**src/rtl/multicycle_main_control.sv**
```systemverilog
// multicycle_main_control
// Main control FSM for the multicycle MIPS datapath. It sequences fetch,
// decode, execute, memory and writeback over several cycles, and it drives
// the 2-bit ALU-op field consumed by the ALU control decoder plus every
// datapath enable.
// Memory states wait on i_memReady. They abort back to FETCH with an o_memErr
// pulse if memory stays silent for MEM_TIMEOUT cycles.
// Optional feature: define MULTICYCLE_ADDI_EN to add the ADDI_EXEC/ADDI_WB
// states. Without it, addi decodes as an illegal opcode.

module multicycle_main_control #(
  parameter int MEM_TIMEOUT = 15,
  parameter int TO_W        = 4
) (
  input  logic       i_clk,
  input  logic       i_rst,
  input  logic [5:0] i_opcode,
  input  logic       i_memReady,
  output logic       o_pcWrite,
  output logic       o_pcWriteCond,
  output logic [1:0] o_pcSource,
  output logic       o_iorD,
  output logic       o_memRead,
  output logic       o_memWrite,
  output logic       o_irWrite,
  output logic       o_memToReg,
  output logic       o_regWrite,
  output logic       o_regDst,
  output logic       o_aluSrcA,
  output logic [1:0] o_aluSrcB,
  output logic [1:0] o_aluOp,
  output logic [3:0] o_state,
  output logic       o_instrDone,
  output logic       o_illegal,
  output logic       o_memErr
);

  localparam logic [3:0] S_FETCH     = 4'd0;
  localparam logic [3:0] S_DECODE    = 4'd1;
  localparam logic [3:0] S_MEM_ADDR  = 4'd2;
  localparam logic [3:0] S_MEM_READ  = 4'd3;
  localparam logic [3:0] S_MEM_WB    = 4'd4;
  localparam logic [3:0] S_MEM_WRITE = 4'd5;
  localparam logic [3:0] S_EXECUTE   = 4'd6;
  localparam logic [3:0] S_R_WB      = 4'd7;
  localparam logic [3:0] S_BRANCH    = 4'd8;
  localparam logic [3:0] S_JUMP      = 4'd9;
`ifdef MULTICYCLE_ADDI_EN
  localparam logic [3:0] S_ADDI_EXEC = 4'd10;
  localparam logic [3:0] S_ADDI_WB   = 4'd11;
  localparam logic [5:0] OP_ADDI     = 6'b001000;
`endif

  localparam logic [5:0] OP_RTYPE = 6'b000000;
  localparam logic [5:0] OP_LW    = 6'b100011;
  localparam logic [5:0] OP_SW    = 6'b101011;
  localparam logic [5:0] OP_BEQ   = 6'b000100;
  localparam logic [5:0] OP_J     = 6'b000010;

  localparam logic [TO_W-1:0] TO_LIMIT = TO_W'(MEM_TIMEOUT);

  logic [3:0]      state;
  logic [3:0]      next_state;
  logic [TO_W-1:0] to_count;
  logic            in_mem_state;
  logic            timeout_hit;

  // Flags the states that issue a memory request and therefore wait on i_memReady
  always_comb begin
    in_mem_state = 1'b0;
    case (state)
      S_FETCH, S_MEM_READ, S_MEM_WRITE: in_mem_state = 1'b1;
      default:                          in_mem_state = 1'b0;
    endcase
  end

  // Timeout fires only while memory is still not ready, so a ready that
  // arrives on the limit cycle wins and the normal transition is taken
  always_comb begin
    timeout_hit = (MEM_TIMEOUT != 0) && in_mem_state && !i_memReady &&
                  (to_count == TO_LIMIT);
  end

  // Next-state logic; opcode is decoded live from IR, which stays stable after FETCH
  always_comb begin
    next_state = state;
    case (state)
      S_FETCH: begin
        if (i_memReady)
          next_state = S_DECODE;
        else if (timeout_hit)
          next_state = S_FETCH;
      end
      S_DECODE: begin
        case (i_opcode)
          OP_LW, OP_SW: next_state = S_MEM_ADDR;
          OP_RTYPE:     next_state = S_EXECUTE;
          OP_BEQ:       next_state = S_BRANCH;
          OP_J:         next_state = S_JUMP;
`ifdef MULTICYCLE_ADDI_EN
          OP_ADDI:      next_state = S_ADDI_EXEC;
`endif
          default:      next_state = S_FETCH;
        endcase
      end
      S_MEM_ADDR:
        next_state = (i_opcode == OP_SW) ? S_MEM_WRITE : S_MEM_READ;
      S_MEM_READ: begin
        if (i_memReady)
          next_state = S_MEM_WB;
        else if (timeout_hit)
          next_state = S_FETCH;
      end
      S_MEM_WB: next_state = S_FETCH;
      S_MEM_WRITE: begin
        if (i_memReady || timeout_hit)
          next_state = S_FETCH;
      end
      S_EXECUTE: next_state = S_R_WB;
      S_R_WB:    next_state = S_FETCH;
      S_BRANCH:  next_state = S_FETCH;
      S_JUMP:    next_state = S_FETCH;
`ifdef MULTICYCLE_ADDI_EN
      S_ADDI_EXEC: next_state = S_ADDI_WB;
      S_ADDI_WB:   next_state = S_FETCH;
`endif
      default:   next_state = S_FETCH;
    endcase
  end

  // State register; a reset mid-instruction simply drops back to FETCH
  always_ff @(posedge i_clk) begin
    if (i_rst)
      state <= S_FETCH;
    else
      state <= next_state;
  end

  // Wait-cycle counter: cleared whenever a state is (re)entered, counts not-ready
  // cycles and parks at the limit so it never wraps
  always_ff @(posedge i_clk) begin
    if (i_rst)
      to_count <= '0;
    else if ((next_state != state) || timeout_hit)
      to_count <= '0;
    else if (in_mem_state && !i_memReady && (MEM_TIMEOUT != 0) &&
             (to_count != TO_LIMIT))
      to_count <= to_count + 1'b1;
  end

  // Moore decode of the control word; reset forces every output low
  always_comb begin
    o_pcWrite     = 1'b0;
    o_pcWriteCond = 1'b0;
    o_pcSource    = 2'b00;
    o_iorD        = 1'b0;
    o_memRead     = 1'b0;
    o_memWrite    = 1'b0;
    o_irWrite     = 1'b0;
    o_memToReg    = 1'b0;
    o_regWrite    = 1'b0;
    o_regDst      = 1'b0;
    o_aluSrcA     = 1'b0;
    o_aluSrcB     = 2'b00;
    o_aluOp       = 2'b00;
    o_instrDone   = 1'b0;
    o_illegal     = 1'b0;
    o_memErr      = 1'b0;
    o_state       = 4'd0;
    if (!i_rst) begin
      o_state  = state;
      o_memErr = timeout_hit;
      case (state)
        S_FETCH: begin
          o_memRead  = 1'b1;
          o_aluSrcB  = 2'b01;
          o_irWrite  = i_memReady;
          o_pcWrite  = i_memReady;
        end
        S_DECODE: begin
          o_aluSrcB = 2'b11;
          case (i_opcode)
            OP_LW, OP_SW, OP_RTYPE, OP_BEQ, OP_J: o_illegal = 1'b0;
`ifdef MULTICYCLE_ADDI_EN
            OP_ADDI:                              o_illegal = 1'b0;
`endif
            default:                              o_illegal = 1'b1;
          endcase
        end
        S_MEM_ADDR: begin
          o_aluSrcA = 1'b1;
          o_aluSrcB = 2'b10;
        end
        S_MEM_READ: begin
          o_memRead = 1'b1;
          o_iorD    = 1'b1;
        end
        S_MEM_WB: begin
          o_regWrite  = 1'b1;
          o_memToReg  = 1'b1;
          o_instrDone = 1'b1;
        end
        S_MEM_WRITE: begin
          o_memWrite  = 1'b1;
          o_iorD      = 1'b1;
          o_instrDone = i_memReady;
        end
        S_EXECUTE: begin
          o_aluSrcA = 1'b1;
          o_aluOp   = 2'b10;
        end
        S_R_WB: begin
          o_regWrite  = 1'b1;
          o_regDst    = 1'b1;
          o_instrDone = 1'b1;
        end
        S_BRANCH: begin
          o_aluSrcA     = 1'b1;
          o_aluOp       = 2'b01;
          o_pcWriteCond = 1'b1;
          o_pcSource    = 2'b01;
          o_instrDone   = 1'b1;
        end
        S_JUMP: begin
          o_pcWrite   = 1'b1;
          o_pcSource  = 2'b10;
          o_instrDone = 1'b1;
        end
`ifdef MULTICYCLE_ADDI_EN
        S_ADDI_EXEC: begin
          o_aluSrcA = 1'b1;
          o_aluSrcB = 2'b10;
        end
        S_ADDI_WB: begin
          o_regWrite  = 1'b1;
          o_instrDone = 1'b1;
        end
`endif
        default: o_state = state;
      endcase
    end
  end

endmodule

```
**config.mk**
```make
export PLATFORM = asap7
export DESIGN_NAME = multicycle_main_control
export DESIGN_NICKNAME = d
export VERILOG_FILES = /design/src/rtl/multicycle_main_control.sv
export SDC_FILE = /design/constraint.sdc
export NUM_CORES = 1
export LEC_CHECK = 0
export BUFFER_PORTS_ARGS = -buffer_cell BUFx2_ASAP7_75t_R
export CAP_MARGIN = 30
export CORE_AREA = 1 1 8.2 5.6
export CORNER = BC
export CTS_BUF_LIST = BUFx8_ASAP7_75t_R
export DETAILED_ROUTE_END_ITERATION = 10
export DIE_AREA = 0 0 9.2 6.6
export GPL_TIMING_DRIVEN = 1
export SETUP_SLACK_MARGIN = 15.0
export SLEW_MARGIN = 20
export SYNTH_ARGS = -nofsm -noshare
export SYNTH_HDL_FRONTEND = slang
export SYNTH_SLANG_ARGS = --single-unit
```
**constraint.sdc**
```tcl
# times in ps, capacitances in fF
create_clock -name i_clk -period 180 [get_ports i_clk]
set_input_delay 18 -clock i_clk [delete_from_list [all_inputs] [get_ports i_clk]]
set_output_delay 18 -clock i_clk [all_outputs]
set_load 0.5 [all_outputs]
```
==> out/results.ini, run 1 <==
[run_status]
outcome=finished with violations
violations=setup timing

[worst_setup_path]
arrival_ps=173
end_kind=output port
worstSetupStartpointType=flop
cp.required_ps=162
crit_type=flop to output port
path_max_fanout=5

[sta]
period_minus_slack_ps=191
rsz0062_at_grt=yes
hold_viol_final=0
drv_slew=0
fin_ws_ps=-10.5
fin_setup_tns_ps=-57.8
worstMarginPinSlew_ps=35.2
fmax_ghz=5.25
fin_worst_skew_ps=0.582
setup_viol=12
period_share=1.06
max-slew-margin-rel=0.890

[final_layout]
final_cell_mix=BUFx3, BUFx2, AND2x2
nets=147
final_common_cell=BUFx3
utilization=0.526
fill_cells=145
antenna_cells_inserted=0
layout-drive-gt1-share=0.625
area_growth_pct=53.7

[drt]
viasPerCell=6.29
wl_m3_um=122
m4_length_um=33
wl_um=278
route.detailed.drc=0
wl_m2_um=106
routedWlPerCell_um=1.65
vias=1057
firstDrtPassIters=2
drt_iter0_drc=14
antenna_left=0

[placed_design]
place.gp.congestion=0.488
port_buffers=31
dp_hpwl_um=203

[floorplanning]
ios=32
initial_core_util=0.342
core_um2=30.8
die_y_um=6.60
row_count=16
die_x_um=9.20
die_area_um2=60.7

[clocking]
numCtsBuffers=3
clock_latency_ps=31
h-tree-depth=1
cts_root_buf=BUFx8
cts_hold_buffers=0
numClockSinks=8
cts_tree=done
path_clk_slew_ps=8
cts_buffer_depth=2

[logic_synthesis]
yosys_warnings=1
synth.avg_cell_area_um2=0.113
syn-num-nets=102
ys_seq_area_frac=0.222
synth-seq-cells=8
ys.flop_type=DFFHQNx1
yosysUniqueCellTypes=29
netlist_instances=93
async_reset_ff_frac=0
synth_area_um2=10.5

[grt]
first_global_vias=964
grt_pass1_wl_um=430
grt_usage=0.0551
grt_max_degree=10
gr-total-overflow=0

[job]
drv_cap=0

[power]
totalPowerFinal_uw=209
vdd_drop_max_mv=2.91
powerDensity_nw_per_um2=12900
p_leak_nw=13.7

[worst_hold_path]
hold_class=input port to flop

## per-stage QoR
step | setup slack [ps] | cell area, µm² | hold slack [ps] | cells
after global routing | -13.9 | 16.2 | 20.3 | 168
after CTS | -8.14 | 15.4 | 19.5 | 165
after floorplan | 21.6 | 10.5 | 33.3 | 93
after global placement | 14.3 | 13.6 | 45.4 | 155
final | -10.5 | 16.2 | 19.5 | 168
after detailed placement | 12.2 | 13.6 | 45.9 | 155
## worst max-delay path, stage by stage, from the launching register on
cell and delay (ps):
DFFHQNx1 47, BUFx6f 20, INVx2 7, OR3x1 18, AO32x1 21, AND2x2 14, BUFx2 12
## cells by family after synthesis
group	share of synthesized area
AND/OR/NAND/NOR	0.428
flip-flops	0.222
XOR/XNOR	0.0623
buffers and inverters	0.114
AO/OA/AOI/OAI	0.175
## path summary, 6_finish.rpt
kind | startpoint | endpoint | slack, ps | depth (start not counted)
max | state[1]$_SDFF_PP0_ | o_instrDone | -11 | 6
min | i_opcode[1] | state[1]$_SDFF_PP0_ | 19 | 3
max reg2reg | state[2]$_SDFF_PP0_ | state[2]$_SDFF_PP0_ | 15 | 6
min reg2reg | to_count[3]$_SDFFE_PP0P_ | to_count[3]$_SDFFE_PP0P_ | 47 | 2
## Yosys cell counts, drive strengths merged (3+ instances only)
library cell	instances	area share
AND3	14	0.13
INV	12	0.053
AND2	11	0.091
DFFHQN	8	0.22
AND4	7	0.069
BUF	7	0.061
AO21	5	0.042
NOR2	5	0.042
NAND2	3	0.025
OR5	3	0.033
## sequential cells by signal, summed over array words and instances (netlist names)
name and cells:
to_count 4, state 4
## cell type report
| class | count | area, µm² | share of cell area |
|---|---|---|---|
| well taps | 32 | 0.933 | 0.0577 |
| repair buffers | 47 | 4.51 | 0.278 |
| clock buffers | 3 | 0.525 | 0.0324 |
| inverters | 12 | 0.598 | 0.0369 |
| multi-input cells | 66 | 7.26 | 0.449 |
| flip-flops and latches | 8 | 2.36 | 0.146 |
## routing by layer
| metal | track usage | part of all wire | up-vias |
|---|---|---|---|
| M4 | 0.0224 | 0.12 | 23 |
| M6 | 0 | 0 | 0 |
| M3 | 0.100 | 0.44 | 75 |
| M1 | - | - | 413 |
| M7 | 0 | 0 | - |
| M2 | 0.121 | 0.38 | 546 |
| M5 | 0.0274 | 0.061 | 0 |
## power by group
part	switching [mW]	internal, mW	total (mW)
combinational	0.0178	0.0210	0.0387
sequential	0.00122	0.0693	0.0705
clock	0.0250	0.0751	0.100
## timing repair
action,4_1_cts,5_1_grt
hold endpoints to repair,0,0
endpoints found under the setup margin,17,19
gates cloned,1,1
setup buffers,6,2
resized for setup,21,12
pin swaps,6,6
Note: power is estimated with default switching activity, not from simulation.
==> run 2: changes to the inputs <==
- CTS_BUF_LIST: BUFx8_ASAP7_75t_R -> unset
==> out/results.ini, run 2 (synthesis results as in run 1) <==
[run_status]
outcome=finished with violations
violations=setup timing

[placed_design]
placed_area_um2=13.6  ; unchanged
pre_cts_slack_ps=12.2  ; unchanged
place.gp.congestion=0.488  ; unchanged
dp_hpwl_um=203  ; unchanged
port_buffers=31  ; unchanged

[floorplanning]
core_um2=30.8  ; unchanged
die_x_um=9.20  ; unchanged
die_area_um2=60.7  ; unchanged
row_count=16  ; unchanged
die_y_um=6.60  ; unchanged
initial_core_util=0.342  ; unchanged
ios=32  ; unchanged

[clocking]
cts_tree=done
cts_root_buf=BUFx2
numClockSinks=8  ; unchanged
path_clk_slew_ps=11  ; +4 ps
h-tree-depth=1  ; unchanged
numCtsBuffers=3  ; unchanged
cts_buffer_depth=2  ; unchanged
clock_latency_ps=28  ; -4 ps
cts_hold_buffers=0  ; unchanged

[sta]
fin_setup_tns_ps=-36.6  ; +21.2 ps
period_share=1.04  ; -0.0193
hold_viol_final=0  ; unchanged
drv_slew=0  ; unchanged
rsz0062_at_grt=yes
fmax_ghz=5.35  ; +1.9%
period_minus_slack_ps=187  ; -3.48 ps
fin_worst_skew_ps=1.43  ; +0.846 ps
setup_viol=8  ; -4
max-slew-margin-rel=0.894  ; +0.00413
worstMarginPinSlew_ps=33.9  ; -1.32 ps
fin_ws_ps=-7.07  ; +3.48 ps

[final_layout]
antenna_cells_inserted=0  ; unchanged
layout-drive-gt1-share=0.613  ; -0.0119
final_common_cell=BUFx2
nets=148  ; +0.68%
utilization=0.508  ; -0.0175
area_growth_pct=48.6
top_regs=state: 4 flops, to_count: 4 flops
final_cell_area_um2=15.6  ; -3.3%
final_cell_mix=BUFx2, BUFx3, AND2x2

[worst_setup_path]
max_stage_delay_ps=48  ; about the same
r2r_cells=6  ; unchanged
crit_type=flop to output port
arrival_ps=169  ; -3 ps
worstSetupStartpointType=flop
end_kind=output port
path_max_fanout=5  ; unchanged
cp_cell_sequence=BUFx6f -> INVx2 -> OR3x1 -> AO32x1 -> AND2x2 -> BUFx2
slowest_stage=DFFHQNx1
cp.required_ps=162  ; about the same

[grt]
grt_pass1_wl_um=435  ; +1.2%
grt_usage=0.0560  ; +0.000839
first_global_vias=947  ; -1.8%
gr-total-overflow=0  ; unchanged
grt_max_degree=10  ; unchanged

[power]
powerDensity_nw_per_um2=9820  ; -24%
p_leak_nw=12.9  ; -6.0%
vdd_drop_max_mv=1.89  ; -35%

[drt]
drt_iter0_drc=16  ; +2
firstDrtPassIters=2  ; unchanged
antenna_left=0  ; unchanged
route.detailed.drc=0  ; unchanged
vias=1038  ; -1.8%
wl_um=273  ; -1.8%
viasPerCell=6.14  ; -2.4%
routedWlPerCell_um=1.62  ; -2.4%

[worst_hold_path]
holdPathStages=3  ; unchanged
hold_class=input port to flop

[job]
drv_cap=0  ; unchanged

run 2: repair_timing:
item	CTS	global route
endpoints found under the setup margin	17	19
gates resized for setup	24	6
pin swaps	9	2
gates cloned	1	1
hold endpoints to repair	0	0
setup buffers	8	1
run 2: report_power, final:
| group | internal [mW] | total (mW) | switching [mW] |
|---|---|---|---|
| Sequential | 0.0688 | 0.0700 | 0.00124 |
| Combinational | 0.0214 | 0.0386 | 0.0173 |
| Clock | 0.0223 | 0.0449 | 0.0226 |
| Total | 0.112 | 0.154 | 0.0411 |
run 2: critical path, delay by kind of cell (launching register included):
kind                   cells  cell delay [ps]
AO/OA/AOI/OAI              1               21
buffers and inverters      3               39
flip-flops                 1               48
AND/OR/NAND/NOR            2               32
run 2: area by class of cell:
| cell class | count | area, µm² |
|---|---|---|
| repair buffers | 48 | 4.33 |
| multi-input cells | 66 | 7.20 |
| well taps | 32 | 0.933 |
| fillers | 154 | 15.1 |
| clock buffers | 3 | 0.219 |
| inverters | 12 | 0.598 |
| flip-flops and latches | 8 | 2.36 |
run 2: final timing paths:
path | from | end | slack (ps)
max reg2reg | state[2]$_SDFF_PP0_ | state[2]$_SDFF_PP0_ | 16
max | state[1]$_SDFF_PP0_ | o_instrDone | -7
min reg2reg | to_count[3]$_SDFFE_PP0P_ | to_count[3]$_SDFFE_PP0P_ | 47
min | i_opcode[1] | state[1]$_SDFF_PP0_ | 22
run 2: routing by layer:
| metal | vias up | wire [µm] | track usage |
|---|---|---|---|
| M2 | 519 | 105 | 0.126 |
| M4 | 23 | 33 | 0.0224 |
| M1 | 415 | - | - |
| M6 | 0 | 0 | 0 |
| M3 | 81 | 118 | 0.0990 |
| M5 | 0 | 15 | 0.0274 |
| M7 | - | 0 | 0 |
run 2: per-stage QoR:
stage / power (mW) / instances / hold WS (ps)
floorplan: 0.0950 / 93 / 33.3
global placement: 0.106 / 155 / 45.4
detailed placement: 0.106 / 155 / 45.9
CTS: 0.153 / 167 / 22.1
global route: 0.160 / 169 / 22.1
finish: 0.154 / 169 / 22.3
==> run 3: changes to the inputs <==
- CORE_AREA: 1 1 8.2 5.6 -> 1 1 5.8 6
- DIE_AREA: 0 0 9.2 6.6 -> 0 0 6.8 7
- PLACE_DENSITY: unset -> 0.77
- SETUP_SLACK_MARGIN: 15.0 -> unset
==> out/results.ini, run 3 (synthesis results as in run 1) <==
[clocking]
path_clk_slew_ps=11  ; about the same
cts_root_buf=BUFx2
h-tree-depth=1  ; unchanged
clock_latency_ps=27  ; about the same
cts_buffer_depth=2  ; unchanged
cts_hold_buffers=0  ; unchanged
numClockSinks=8  ; unchanged
numCtsBuffers=3  ; unchanged
cts_tree=done

[floorplanning]
row_count=18  ; +2
initial_core_util=0.456  ; +0.114
die_x_um=6.80  ; -26%
die_y_um=7  ; +6.1%
die_area_um2=47.6  ; -22%
core_um2=23.1  ; -25%
ios=32  ; unchanged

[job]
drv_cap=0  ; unchanged

[placed_design]
dp_hpwl_um=187  ; -8.0%
pre_cts_slack_ps=9.95  ; -2.23 ps
place.gp.congestion=0.482  ; -1.2%
port_buffers=31  ; unchanged

[worst_setup_path]
crit_family=flip-flops
cp_cell_sequence=XOR2x1 -> AO21x1 -> AND4x2 -> AND2x2 -> BUFx3
path_max_fanout=6  ; +1
rrSetupSlack_ps=10  ; -6 ps
arrival_ps=169  ; about the same
end_kind=output port
cp.required_ps=162  ; about the same
crit_type=flop to output port
slowest_stage=DFFHQNx2
worstSetupStartpointType=flop
max_stage_delay_ps=53  ; +4 ps
crit_buf_inv=1  ; -2

[run_status]
violations=setup timing
outcome=finished with violations

[final_layout]
final_cell_mix=BUFx2, BUFx3, AND2x2
multi_input_area_um2=7.01  ; -2.6%
fill_cells=139  ; -9.7%
regArea_um2=2.36  ; unchanged
nets=143  ; -3.4%
layout-drive-gt1-share=0.583  ; -0.0298
area_growth_pct=40.2
antenna_cells_inserted=0  ; unchanged
top_regs=state: 4 flops, to_count: 4 flops
final_common_cell=BUFx2

[sta]
setup_viol=7  ; -1
drv_slew=0  ; unchanged
fmax_ghz=5.34  ; about the same
rsz0062_at_grt=yes
hold_ws_ps=22.5  ; +0.193 ps
fin_worst_skew_ps=1.27  ; -0.155 ps
period_minus_slack_ps=187  ; +0.102 ps
hold_viol_final=0  ; unchanged
fin_ws_ps=-7.17  ; -0.102 ps
fin_setup_tns_ps=-26.2  ; +10.4 ps
worstMarginPinSlew_ps=36.3  ; +2.39 ps
max-slew-margin-rel=0.887  ; -0.00748
period_share=1.04  ; about the same

[drt]
routedWlPerCell_um=1.42  ; -12%
wl_m2_um=82  ; -22%
vias=1008  ; -2.9%
route.detailed.drc=0  ; unchanged
viasPerCell=6.00  ; -2.3%
antenna_left=0  ; unchanged
drt_iter0_drc=24  ; +8
firstDrtPassIters=2  ; unchanged
wl_m3_um=118  ; unchanged
wl_um=238  ; -13%
m4_length_um=23  ; -30%

[grt]
grt_usage=0.0648  ; +0.00878
grt_pass1_wl_um=401  ; -7.8%
gr-total-overflow=0  ; unchanged
grt_max_degree=10  ; unchanged
first_global_vias=963  ; +1.7%

[power]
powerDensity_nw_per_um2=10100  ; +3.2%
p_leak_nw=11.0  ; -14%
vdd_drop_max_mv=5.78  ; +210%

[worst_hold_path]
hold_class=input port to flop

==> run 3: worst register-to-register path, stage by stage, from the launching register on <==
cell	delay, ps
DFFHQNx2	53
XOR2x1	21
BUFx3	16
AND5x1	35
AO32x1	23
OA21x2	16
==> run 3: worst paths after layout <==
path / startpoint / end / depth (start not counted)
setup / recovery: state[2]$_SDFF_PP0_ / o_memErr / 5
hold / removal: i_rst / state[2]$_SDFF_PP0_ / 3
setup reg to reg: state[2]$_SDFF_PP0_ / state[2]$_SDFF_PP0_ / 5
hold reg to reg: to_count[3]$_SDFFE_PP0P_ / to_count[3]$_SDFFE_PP0P_ / 2
==> run 3: timing repair <==
action / in CTS / in global routing
setup buffers: 7 / 0
pin swaps: 4 / 3
setup endpoints to repair: 6 / 13
hold endpoints to repair: 0 / 0
resized for setup: 13 / 3
==> run 3: report_power, final <==
group	total (mW)	internal [mW]	switching, mW
clock network	0.0440	0.0223	0.0217
logic	0.0348	0.0189	0.0158
registers	0.0707	0.0688	0.00186
total	0.149	0.110	0.0394
==> run 3: final cells by class <==
class | count | area share
Clock buffer | 3 | 0.0148
Inverter | 12 | 0.0415
Multi-Input combinational cell | 66 | 0.475
Sequential cell | 8 | 0.160
Tap cell | 36 | 0.0711
Timing Repair Buffer | 43 | 0.237
==> run 3: layer usage <==
metal  vias up  share of wire  global-route usage
M7           -              0                   0
M6           0              0                   0
M5           0          0.055              0.0328
M4          17          0.097              0.0269
M3          53           0.50               0.129
M2         533           0.34               0.128
M1         405              -                   -
==> run 3: per-stage QoR <==
step                std cells   util  area [µm²]  power, mW
global route              168  0.639        14.8      0.155
detailed placement        158  0.590        13.6      0.105
floorplan                  93      -        10.5     0.0950
finish                    168  0.639        14.8      0.149
global placement          158  0.590        13.6      0.105
CTS                       168  0.637        14.7      0.150
